===== config.mk =====
export PLATFORM = asap7
export DESIGN_NAME = bf_program_loader
export DESIGN_NICKNAME = d
export VERILOG_FILES = /design/src/rtl/bf_program_loader.sv
export SDC_FILE = /design/constraint.sdc
export NUM_CORES = 1
export LEC_CHECK = 0
export BUFFER_PORTS_ARGS = -buffer_cell BUFx4_ASAP7_75t_R
export CORE_MARGIN = 2.5
export CORE_UTILIZATION = 29
export CORNER = TC
export CTS_CLUSTER_SIZE = 20
export DETAILED_ROUTE_END_ITERATION = 12
export SLEW_MARGIN = 10
export SYNTH_ARGS = -nofsm -noshare
export SYNTH_HDL_FRONTEND = slang
export SYNTH_SLANG_ARGS = --single-unit

===== constraint.sdc =====
# times in ps, capacitances in fF
create_clock -name clk -period 640 [get_ports clk]
set_input_delay 128 -clock clk [delete_from_list [all_inputs] [get_ports clk]]
set_output_delay 128 -clock clk [all_outputs]
set_load 10 [all_outputs]

===== src/rtl/bf_program_loader.sv =====
// bf_program_loader: turns a stream of BF source bytes into 9-bit one-hot
// op codes, writes them into instruction memory from address 0 and appends
// HLT. Optional feature macro: BF_LOADER_CHECKSUM_EN adds an 8-bit checksum
// output summed over every instruction written, including HLT.
module bf_program_loader #(
  parameter int ADDR_W     = 16,
  parameter int IMEM_DEPTH = 65536,
  parameter int NEST_W     = 8
) (
  input  logic              clk,
  input  logic              reset,
  input  logic              start,
  input  logic              in_valid,
  input  logic [7:0]        in_data,
  output logic              in_ready,
  output logic              imem_we,
  output logic [ADDR_W-1:0] imem_addr,
  output logic [8:0]        imem_wdata,
  output logic              loader_select,
  output logic              done,
  output logic              error,
  output logic [ADDR_W:0]   prog_len
`ifdef BF_LOADER_CHECKSUM_EN
  ,
  output logic [7:0]        checksum
`endif
);

  localparam logic [8:0] OP_NOP = 9'h000;
  localparam logic [8:0] OP_INC = 9'h001;
  localparam logic [8:0] OP_DEC = 9'h002;
  localparam logic [8:0] OP_MVR = 9'h004;
  localparam logic [8:0] OP_MVL = 9'h008;
  localparam logic [8:0] OP_PSH = 9'h010;
  localparam logic [8:0] OP_POP = 9'h020;
  localparam logic [8:0] OP_CBF = 9'h040;
  localparam logic [8:0] OP_CBB = 9'h080;
  localparam logic [8:0] OP_HLT = 9'h100;

  // The last slot is kept free so HLT always fits.
  localparam logic [ADDR_W-1:0] LAST_ADDR = ADDR_W'(IMEM_DEPTH - 1);
  localparam logic [NEST_W-1:0] DEPTH_MAX = '1;

  typedef enum logic [2:0] {
    S_IDLE,
    S_LOAD,
    S_TERM,
    S_DONE,
    S_ERROR
  } state_t;

  state_t              state_reg, state_next;
  logic [ADDR_W-1:0]   addr_reg;
  logic [NEST_W-1:0]   depth_reg;
  logic                imem_we_reg;
  logic [ADDR_W-1:0]   imem_addr_reg;
  logic [8:0]          imem_wdata_reg;
  logic                done_reg, error_reg;
  logic [ADDR_W:0]     prog_len_reg;
  logic [7:0]          checksum_reg;

  logic       is_cmd, is_term, is_open, is_close;
  logic [8:0] op;
  logic       accept, fault, do_write, do_term, start_load;
  logic [8:0] wr_data;
  logic [7:0] wr_sum_term;

  // Decode the incoming byte into its one-hot op and character class.
  always_comb begin
    op       = OP_NOP;
    is_cmd   = 1'b1;
    is_open  = 1'b0;
    is_close = 1'b0;
    is_term  = 1'b0;
    case (in_data)
      8'h2B: op = OP_INC;   // '+'
      8'h2D: op = OP_DEC;   // '-'
      8'h3E: op = OP_MVR;   // '>'
      8'h3C: op = OP_MVL;   // '<'
      8'h2E: op = OP_PSH;   // '.'
      8'h2C: op = OP_POP;   // ','
      8'h5B: begin op = OP_CBF; is_open  = 1'b1; end  // '['
      8'h5D: begin op = OP_CBB; is_close = 1'b1; end  // ']'
      8'h00: begin is_cmd = 1'b0; is_term = 1'b1; end
      default: is_cmd = 1'b0;  // comment byte
    endcase
  end

  assign accept     = in_valid && (state_reg == S_LOAD);
  assign fault      = accept && ((is_close && (depth_reg == '0)) ||
                                 (is_open && (depth_reg == DEPTH_MAX)) ||
                                 (is_cmd && (addr_reg == LAST_ADDR)) ||
                                 (is_term && (depth_reg != '0)));
  assign do_write   = accept && is_cmd && !fault;
  assign do_term    = accept && is_term && !fault;
  assign start_load = start && ((state_reg == S_IDLE) || (state_reg == S_DONE) ||
                                (state_reg == S_ERROR));
  assign wr_data     = do_term ? OP_HLT : op;
  assign wr_sum_term = wr_data[7:0] ^ {7'b0, wr_data[8]};

  // State register.
  always_ff @(posedge clk or posedge reset) begin
    if (reset) state_reg <= S_IDLE;
    else       state_reg <= state_next;
  end

  // Next-state logic.
  always_comb begin
    state_next = state_reg;
    case (state_reg)
      S_IDLE, S_DONE, S_ERROR: if (start) state_next = S_LOAD;
      S_LOAD: begin
        if (fault)        state_next = S_ERROR;
        else if (do_term) state_next = S_TERM;
      end
      S_TERM:  state_next = S_DONE;
      default: state_next = S_IDLE;
    endcase
  end

  // Write port and counters: a write is registered at the accepting edge so
  // it appears on the memory port during the following cycle.
  always_ff @(posedge clk or posedge reset) begin
    if (reset) begin
      imem_we_reg    <= 1'b0;
      imem_addr_reg  <= '0;
      imem_wdata_reg <= OP_NOP;
      addr_reg       <= '0;
      depth_reg      <= '0;
      prog_len_reg   <= '0;
      checksum_reg   <= '0;
    end else begin
      imem_we_reg <= 1'b0;
      if (start_load) begin
        addr_reg     <= '0;
        depth_reg    <= '0;
        prog_len_reg <= '0;
        checksum_reg <= '0;
      end
      if (do_write || do_term) begin
        imem_we_reg    <= 1'b1;
        imem_addr_reg  <= addr_reg;
        imem_wdata_reg <= wr_data;
        checksum_reg   <= checksum_reg + wr_sum_term;
      end
      if (do_write) begin
        addr_reg <= addr_reg + 1'b1;
        if (is_open)  depth_reg <= depth_reg + 1'b1;
        if (is_close) depth_reg <= depth_reg - 1'b1;
      end
      if (do_term) prog_len_reg <= {1'b0, addr_reg} + 1'b1;
    end
  end

  // Sticky completion flags, cleared when a new load begins.
  always_ff @(posedge clk or posedge reset) begin
    if (reset) begin
      done_reg  <= 1'b0;
      error_reg <= 1'b0;
    end else begin
      if (start_load) begin
        done_reg  <= 1'b0;
        error_reg <= 1'b0;
      end
      if (fault)                done_reg  <= 1'b0;
      if (fault)                error_reg <= 1'b1;
      if (state_reg == S_TERM)  done_reg  <= 1'b1;
    end
  end

  assign in_ready      = (state_reg == S_LOAD);
  assign loader_select = (state_reg == S_LOAD) || (state_reg == S_TERM);
  assign imem_we       = imem_we_reg;
  assign imem_addr     = imem_addr_reg;
  assign imem_wdata    = imem_wdata_reg;
  assign done          = done_reg;
  assign error         = error_reg;
  assign prog_len      = prog_len_reg;
`ifdef BF_LOADER_CHECKSUM_EN
  assign checksum      = checksum_reg;
`endif

endmodule


==> summary.txt, run 1 <==
Yosys
  • Mean Syn Cell Area: between 0.1 and 0.15 µm²
  • Yosys reg bits: 72
  • Post-synthesis sequential area ratio: 0.441
  • Async S/R FF share, synth: 1.00
  • Dominant synthesized flop cell: DFFASRHQNx1
  • Synthesized area: between 60 and 70 µm²
  • Yosys warns: 1
  • Yosys cell types: 38
  • Mapped Cells: between 400 and 500

STA
  • Fin crit period: just over 500 ps
  • Slew HR: 0.234
  • Final setup fails: 0
  • Unrepaired setup endpoints after global routing: no
  • Slew Viols, Final: 0
  • Setup TNS: 0 ps
  • Fin crit share: 0.801
  • Clock skew: roughly 3.8 ps
  • Worst setup margin: about 130 ps
  • Fin. Hold Viols: 0
  • Worst Max-Slew Pin Slew: ~250 ps
  • WHS: roughly 56 ps
  • Fmax: 1950 MHz

Clock network
  • Root buf cell: BUFx4
  • CTS Hold Bufs: 0
  • Clock latency at the later pin of the worst-skew pair: 63 ps
  • Resized cells post-CTS: 0
  • Clk sinks: 72
  • CTS tree: done
  • Worst-path clk slew: between 20 and 25 ps
  • Deepest clock path buffer count: 2
  • Depth of the CTS H-tree: 3
  • Setup Buffers After CTS: 0
  • Total CTS buffers: 9

Layout
  • Final non-filler cell total: slightly below 700
  • Area grow syn2layout: 18.4%
  • Final net count: 581
  • Ant diodes: 0
  • Util after Layout: 0.352
  • Commonest non-fill, non-tap cell in the layout: INVx1
  • Post-route cell area: about 73 µm²
  • Filler cells: approximately 1000
  • Commonest non-fill, non-tap cells in the layout: INVx1 (80), DFFASRHQNx1 (72), TIEHIx1 (72)
  • Sequential cell area: 27.3 µm²
  • Share of layout cells above drive strength 1: 0.270
  • Multi-input logic area: 28.1 µm²
  • Max reg flops: 17

Route
  • Initial DRT Pass Iterations: 4
  • WL M4: between 100 and 150 µm
  • Via Count: roughly 4500
  • WL M2: around 590 µm
  • Routed len/inst: roughly 2.1 µm
  • DR iter-0 viols: 133
  • Post-Route WL: 1400 µm
  • Post-route DRC: 0
  • M3 wire length: ~620 µm
  • Antenna Nets Post-Route: 0
  • Vias per cell: about 6.6

Global routing
  • M4 usage: 0.0188
  • Total grt overflow: 0
  • Gr usage total: 0.0435
  • Largest net degree at the start of global routing: 55
  • GRT M3 Usage: 0.0772
  • Vias in the first global route: roughly 4100
  • M2 Usage GRT: 0.105
  • Top Usage Layer GRT: M2
  • First-pass GRT wire length: 2170 µm

Floorplan
  • Core Rows: 53
  • Total I/O pin count: 59
  • Die Area: slightly below 400 µm²
  • Core area: 208 µm²
  • Initial Util: 0.298
  • Die Wd: 19.6 µm
  • Die Y: slightly below 20 µm

Placement
  • Area after DPL: between 70 and 80 µm²
  • Dpl hpwl: 1030 µm
  • DP Worst Slack: ~130 ps
  • Placed insts: between 600 and 700
  • Routability cong.: roughly 0.54
  • Buffers added on ports: slightly below 60

Setup path
  • Worst Path Class, Setup: reg2reg
  • Crit end category: flip-flop
  • Reg2reg path depth: 7
  • R2R Setup Slk: roughly 130 ps
  • Crit-path slowest cell: DFFASRHQNx1
  • Critical Path Fanout Max: 19
  • Arrival time worst endpoint: about 560 ps
  • Ordered list of cells on the worst path: OR4x1 > OR5x1 > OR5x1 > AOI21x1 > OR3x1 > AO32x1 > OA21x2
  • Reg2Reg Launch Point: addr_reg[0]$_DFFE_PP0P_
  • Buf+Inv Stages, Crit Path: 0
  • Critical path required time: ~700 ps
  • Reg2reg end: imem_wdata[4]$_DFFE_PP0P_
  • Worst path max stage delay: slightly above 100 ps
  • Critical path's top delay family: simple AND/OR/NAND/NOR gates
  • Startpoint Class: flip-flop
  • Crit-path most repeated cell: OR5x1

Pwr
  • PD cells: 5760 nW/µm²
  • PnR Total Power: approximately 420 µW
  • Lkg Pwr: 58.6 nW
  • VDD IR-drop max: 0.00208 V

Worst hold path
  • Hold Path Class: reg2reg
  • Hold EP: error$_DFFE_PP0P_
  • HP Start: error$_DFFE_PP0P_
  • Hold depth: 1

Status
  • Status: finished, final reports clean

Job
  • Number of max-cap violations: 0
-- cell families after synthesis --
group / Yosys count / synth area share
simple gates: 138 / 0.208
compound gates: 118 / 0.202
buf+inv: 108 / 0.104
flops: 72 / 0.441
xor+xnor: 17 / 0.0441
other cells: 1 / 0.000707
-- worst max path at each step --
stage	startpoint	end	slack [ps]	cells past startpoint
floorplan	addr_reg[1]$_DFFE_PP0P_	prog_len[0]$_DFFE_PP0P_	223	12
global placement	addr_reg[0]$_DFFE_PP0P_	imem_wdata[5]$_DFFE_PP0P_	142	7
detailed placement	addr_reg[0]$_DFFE_PP0P_	imem_wdata[4]$_DFFE_PP0P_	134	7
CTS	addr_reg[0]$_DFFE_PP0P_	imem_wdata[4]$_DFFE_PP0P_	131	7
global route	addr_reg[0]$_DFFE_PP0P_	imem_wdata[5]$_DFFE_PP0P_	115	7
finish	addr_reg[0]$_DFFE_PP0P_	imem_wdata[4]$_DFFE_PP0P_	127	7
-- final cells by class --
type,instances,area share
repair buffers,60,0.0832
tie cells,72,0.0430
clock buffers,13,0.0229
flip-flops and latches,72,0.373
inverters,81,0.0486
clock inverters,3,0.00338
multi-input cells,273,0.384
well taps,106,0.0422
-- where the power goes --
group / switching [mW] / total, mW / internal [mW]
Clock: 0.0485 / 0.0992 / 0.0507
Sequential: 0.0181 / 0.140 / 0.122
Combinational: 0.116 / 0.183 / 0.0666
-- per-layer routing --
metal  share of wire  up-vias
M1                 -     1669
M2              0.42     2510
M6                 0        0
M3              0.44      265
M4              0.10       46
M5             0.029        0
M7                 0        -
-- synth_stat cells (2+ instances only) --
cell / count / area [µm²]
AND2x2: 14 / 1.22
AND3x1: 33 / 2.89
AND4x1: 6 / 0.612
AND4x2: 2 / 0.233
AO21x1: 41 / 3.59
AO21x2: 7 / 0.714
AO221x1: 5 / 0.729
AO22x1: 2 / 0.262
AO32x1: 3 / 0.350
AOI21x1: 11 / 1.28
BUFx12f: 2 / 0.525
BUFx2: 11 / 0.802
BUFx3: 8 / 0.700
BUFx6f: 5 / 0.729
DFFASRHQNx1: 72 / 27.3
INVx1: 81 / 3.54
NAND2x1: 23 / 2.01
NOR2x1: 11 / 0.962
NOR3x1: 2 / 0.321
OA211x2: 5 / 0.583
OA21x2: 23 / 2.35
OAI21x1: 16 / 1.87
OAI22x1: 2 / 0.292
OR2x2: 5 / 0.437
OR2x4: 2 / 0.233
OR3x1: 25 / 2.19
OR4x1: 9 / 0.919
OR5x1: 3 / 0.350
XNOR2x2: 15 / 2.41
XOR2x2: 2 / 0.321
Power figures use the tool's default switching activity.
==> run 2, diff against run 1 <==
- clock period: 640 -> 456 ps (I/O delays scaled with it)
==> summary.txt, run 2 (synthesized netlist as in run 1, its figures left out) <==
Floorplan
  • Die Area: 384 µm² (unchanged)
  • Die Wd: 19.6 µm (unchanged)
  • Initial Util: 0.298 (unchanged)
  • Total I/O pin count: 59 (unchanged)
  • Die Y: 19.6 µm (unchanged)
  • Core area: 208 µm² (unchanged)
  • Core Rows: 53 (unchanged)

Placement
  • Dpl hpwl: 1060 µm (+3.6%)
  • Routability cong.: 0.536 (-1.2%)
  • Buffers added on ports: 58 (unchanged)

Global routing
  • Total grt overflow: 0 (unchanged)
  • Vias in the first global route: 4113 (+1.2%)
  • Largest net degree at the start of global routing: 40 (-27%)
  • First-pass GRT wire length: 2200 µm (+1.5%)
  • Gr usage total: 0.0443 (+0.000823)

Clock network
  • CTS tree: done
  • Depth of the CTS H-tree: 3 (unchanged)
  • Clock latency at the later pin of the worst-skew pair: 64 ps (about the same)
  • Resized cells post-CTS: 0 (unchanged)
  • Root buf cell: BUFx4
  • Clk sinks: 72 (unchanged)
  • CTS Hold Bufs: 0 (unchanged)
  • Worst-path clk slew: 23 ps (about the same)
  • Setup Buffers After CTS: 0 (unchanged)
  • Total CTS buffers: 9 (unchanged)
  • Deepest clock path buffer count: 2 (unchanged)

STA
  • Worst Max-Slew Pin Slew: 185 ps (-60.2 ps)
  • Clock skew: 4.34 ps (+0.504 ps)
  • Fmax: 2350 MHz (+20%)
  • Unrepaired setup endpoints after global routing: no
  • Slew HR: 0.422 (+0.188)
  • Slew Viols, Final: 0 (unchanged)
  • Setup TNS: 0 ps (unchanged)
  • Fin crit period: 426 ps (-87.1 ps)
  • Fin. Hold Viols: 0 (unchanged)
  • Fin crit share: 0.933 (+0.132)
  • Final setup fails: 0 (unchanged)

Pwr
  • PD cells: 7660 nW/µm² (+33%)
  • Lkg Pwr: 61.2 nW (+4.5%)
  • VDD IR-drop max: 0.00244 V (+17%)
  • PnR Total Power: 568 µW (+35%)

Setup path
  • Critical Path Fanout Max: 11 (-8)
  • Reg2Reg Launch Point: addr_reg[4]$_DFFE_PP0P_
  • Critical path required time: 502 ps (-185 ps)
  • Arrival time worst endpoint: 471 ps (-88 ps)
  • Crit end category: flip-flop
  • Reg2reg path depth: 8 (+1)
  • R2R Setup Slk: 30 ps (-97 ps)
  • Reg2reg end: addr_reg[7]$_DFFE_PP0P_
  • Worst Path Class, Setup: reg2reg
  • Startpoint Class: flip-flop

Route
  • Vias per cell: 6.50 (-1.6%)
  • Routed len/inst: 2.03 µm (-1.6%)
  • Via Count: 4502 (+0.27%)
  • Initial DRT Pass Iterations: 4 (unchanged)
  • DR iter-0 viols: 125 (-6.0%)
  • Antenna Nets Post-Route: 0 (unchanged)
  • Post-Route WL: 1410 µm (+0.29%)
  • Post-route DRC: 0 (unchanged)

Status
  • Status: finished, final reports clean

Worst hold path
  • Hold EP: state_reg[2]$_DFFE_PP0P_
  • Hold Path Class: in2reg
  • Hold depth: 3 (+2)
  • HP Start: start

Layout
  • Share of layout cells above drive strength 1: 0.286 (+0.0162)
  • Commonest non-fill, non-tap cells in the layout: INVx1 (80), DFFASRHQNx1 (72), TIEHIx1 (72)
  • Filler cells: 959 (-5.8%)
  • Util after Layout: 0.357 (+0.00463)
  • Ant diodes: 0 (unchanged)
  • Max reg flops: 17 (unchanged)
  • Final net count: 596 (+2.6%)
  • Commonest non-fill, non-tap cell in the layout: INVx1
  • Area grow syn2layout: 19.9%

Job
  • Number of max-cap violations: 0 (unchanged)
==> run 2: metrics by stage <==
stage	worst slack, ps	std cells	hold slack, ps	instance area (µm²)
after global placement	45.0	679	57.1	72.8
after detailed placement	38.0	679	57.7	72.8
final	30.4	693	56.5	74.2
after CTS	34.5	693	54.1	74.2
after floorplan	39.1	525	54.8	65.0
after global routing	12.6	693	52.0	74.2
==> run 2: layout make-up <==
class / count / area [µm²] / area share
Inverter: 81 / 3.56 / 0.0479
Clock inverter: 3 / 0.233 / 0.00314
Multi-Input combinational cell: 273 / 28.1 / 0.379
Clock buffer: 11 / 1.17 / 0.0157
Sequential cell: 72 / 27.3 / 0.368
Timing Repair Buffer: 75 / 7.58 / 0.102
Tie cell: 72 / 3.15 / 0.0424
Tap cell: 106 / 3.09 / 0.0417
==> run 2: worst max path at each step <==
| stage | start | to | slack (ps) | cells past startpoint |
|---|---|---|---|---|
| after detailed placement | in_data[4] | imem_wdata[1]$_DFFE_PP0P_ | 38 | 8 |
| final | addr_reg[4]$_DFFE_PP0P_ | addr_reg[7]$_DFFE_PP0P_ | 30 | 8 |
| after floorplan | addr_reg[1]$_DFFE_PP0P_ | prog_len[0]$_DFFE_PP0P_ | 39 | 12 |
| after global placement | in_data[4] | imem_wdata[1]$_DFFE_PP0P_ | 45 | 8 |
| after CTS | addr_reg[4]$_DFFE_PP0P_ | addr_reg[7]$_DFFE_PP0P_ | 34 | 8 |
| after global routing | addr_reg[4]$_DFFE_PP0P_ | addr_reg[7]$_DFFE_PP0P_ | 13 | 8 |
==> run 2: power breakdown <==
group	total (mW)	internal, mW	switching, mW
Sequential	0.190	0.171	0.0196
Combinational	0.267	0.0969	0.170
Clock	0.112	0.0477	0.0639
==> run 2: critical path, cell delays in order, from the launching register on <==
cell	delay, ps
DFFASRHQNx1	79
OR3x1	43
OR5x1	76
NOR3x2	34
AOI221x1	39
NAND2x1	53
BUFx6f	37
AND3x1	27
AO21x1	16
==> run 2: layer usage <==
| metal | routed length, µm | vias to the layer above | GRT usage | part of all wire |
|---|---|---|---|---|
| M1 | - | 1697 | - | - |
| M2 | 592 | 2514 | 0.105 | 0.42 |
| M3 | 621 | 250 | 0.0787 | 0.44 |
| M4 | 153 | 41 | 0.0223 | 0.11 |
| M5 | 40 | 0 | 0.0114 | 0.028 |
| M6 | 0 | 0 | 0 | 0 |
| M7 | 0 | - | 0 | 0 |
==> run 3, diff against run 2 <==
- CTS_BUF_LIST: not set -> BUFx4_ASAP7_75t_R
==> summary.txt, run 3 (synthesized netlist as in run 1, its figures left out) <==
Global routing
  • Total grt overflow: 0 (unchanged)
  • Gr usage total: 0.0444 (+0.0000527)
  • M2 Usage GRT: 0.105 (about the same)
  • Largest net degree at the start of global routing: 40 (unchanged)
  • First-pass GRT wire length: 2200 µm (about the same)
  • M4 usage: 0.0223 (unchanged)
  • GRT M3 Usage: 0.0786 (about the same)
  • Top Usage Layer GRT: M2
  • Vias in the first global route: 4112 (-0.024%)

Clock network
  • Clk sinks: 72 (unchanged)
  • Clock latency at the later pin of the worst-skew pair: 64 ps (about the same)
  • CTS Hold Bufs: 0 (unchanged)
  • Resized cells post-CTS: 0 (unchanged)
  • Worst-path clk slew: 24 ps (about the same)
  • CTS tree: done
  • Total CTS buffers: 9 (unchanged)
  • Setup Buffers After CTS: 0 (unchanged)
  • Deepest clock path buffer count: 2 (unchanged)
  • Root buf cell: BUFx4
  • Depth of the CTS H-tree: 3 (unchanged)

STA
  • Slew Viols, Final: 0 (unchanged)
  • Final setup fails: 0 (unchanged)
  • Fin crit share: 0.933 (about the same)
  • Fmax: 2350 MHz (about the same)
  • Slew HR: 0.422 (about the same)
  • Fin. Hold Viols: 0 (unchanged)
  • Worst Max-Slew Pin Slew: 185 ps (-0.129 ps)
  • Unrepaired setup endpoints after global routing: no
  • Fin crit period: 425 ps (-0.209 ps)
  • Setup TNS: 0 ps (unchanged)
  • Clock skew: 4.50 ps (+0.160 ps)

Layout
  • Commonest non-fill, non-tap cell in the layout: INVx1
  • Final net count: 596 (unchanged)
  • Commonest non-fill, non-tap cells in the layout: INVx1 (80), DFFASRHQNx1 (72), TIEHIx1 (72)
  • Filler cells: 955 (-0.42%)
  • Sequential cell area: 27.3 µm² (unchanged)
  • Max reg flops: 17 (unchanged)
  • Share of layout cells above drive strength 1: 0.286 (unchanged)
  • Multi-input logic area: 28.1 µm² (unchanged)
  • Ant diodes: 0 (unchanged)
  • Area grow syn2layout: 19.8%

Placement
  • Buffers added on ports: 58 (unchanged)
  • Routability cong.: 0.536 (unchanged)
  • Dpl hpwl: 1060 µm (unchanged)

Status
  • Status: finished, final reports clean

Pwr
  • Lkg Pwr: 61.1 nW (-0.22%)
  • VDD IR-drop max: 0.00242 V (-0.68%)
  • PnR Total Power: 564 µW (-0.85%)
  • PD cells: 7600 nW/µm² (-0.73%)

Floorplan
  • Core area: 208 µm² (unchanged)
  • Die Y: 19.6 µm (unchanged)
  • Total I/O pin count: 59 (unchanged)
  • Initial Util: 0.298 (unchanged)
  • Core Rows: 53 (unchanged)
  • Die Area: 384 µm² (unchanged)
  • Die Wd: 19.6 µm (unchanged)

Route
  • Vias per cell: 6.53 (+0.56%)
  • Initial DRT Pass Iterations: 4 (unchanged)
  • Via Count: 4527 (+0.56%)
  • M3 wire length: 618 µm (-0.48%)
  • WL M4: 156 µm (+2.0%)
  • DR iter-0 viols: 139 (+11%)
  • Antenna Nets Post-Route: 0 (unchanged)
  • Post-route DRC: 0 (unchanged)
  • Routed len/inst: 2.03 µm (-0.14%)
  • WL M2: 589 µm (-0.51%)
  • Post-Route WL: 1410 µm (-0.14%)

Job
  • Number of max-cap violations: 0 (unchanged)

Setup path
  • Ordered list of cells on the worst path: OR3x1 > OR5x1 > NOR3x2 > AOI221x1 > NAND2x1 > BUFx6f > AND3x1 > AO21x1
  • Arrival time worst endpoint: 471 ps (about the same)
  • Startpoint Class: flip-flop
  • Crit end category: flip-flop
  • Critical Path Fanout Max: 11 (unchanged)
  • R2R Setup Slk: 31 ps (about the same)
  • Critical path required time: 502 ps (about the same)
  • Worst path max stage delay: 79 ps (about the same)
  • Crit-path slowest cell: DFFASRHQNx1
  • Worst Path Class, Setup: reg2reg

Worst hold path
  • Hold Path Class: in2reg
run 3: layout make-up:
cell class / count / area share
tie cells: 72 / 0.0425
well taps: 106 / 0.0417
clock buffers: 10 / 0.0138
repair buffers: 75 / 0.102
flip-flops and latches: 72 / 0.368
clock inverters: 4 / 0.00393
inverters: 81 / 0.0480
multi-input cells: 273 / 0.380
run 3: routing by layer:
layer  part of all wire  vias up
M1                    -     1697
M2                 0.42     2536
M3                 0.44      255
M4                 0.11       39
M5                0.028        0
M6                    0        0
M7                    0        -
run 3: through the flow:
stage	cells	worst slack [ps]	area, µm²	utilization	hold WS, ps
final	693	30.6	74.1	0.357	56.1
after detailed placement	679	38.0	72.8	0.350	57.7
after global placement	679	45.0	72.8	0.350	57.1
after global routing	693	12.6	74.1	0.357	51.8
after CTS	693	34.5	74.1	0.357	54.0
after floorplan	525	39.1	65.0	-	54.8
run 3: worst paths after layout:
kind | start | end | depth (start not counted)
worst max-delay path | addr_reg[4]$_DFFE_PP0P_ | addr_reg[7]$_DFFE_PP0P_ | 8
worst min-delay path | start | state_reg[2]$_DFFE_PP0P_ | 3
worst max register to register | addr_reg[4]$_DFFE_PP0P_ | addr_reg[7]$_DFFE_PP0P_ | 8
worst min register to register | imem_wdata[3]$_DFFE_PP0P_ | imem_wdata[3]$_DFFE_PP0P_ | 1
max in group asynchronous | reset | depth_reg[0]$_DFF_PP0_ | 3
min in group asynchronous | reset | done$_DFFE_PP0P_ | 2
run 3: power breakdown:
group / internal [mW] / total [mW] / switching (mW)
combinational: 0.0969 / 0.267 / 0.170
clock: 0.0427 / 0.107 / 0.0640
sequential: 0.171 / 0.190 / 0.0197
run 3: critical path: cells and delay by family, from the launching register on:
kind | cells | cell delay (ps)
compound gates | 2 | 55
flops | 1 | 79
simple gates | 5 | 231
buf+inv | 1 | 37
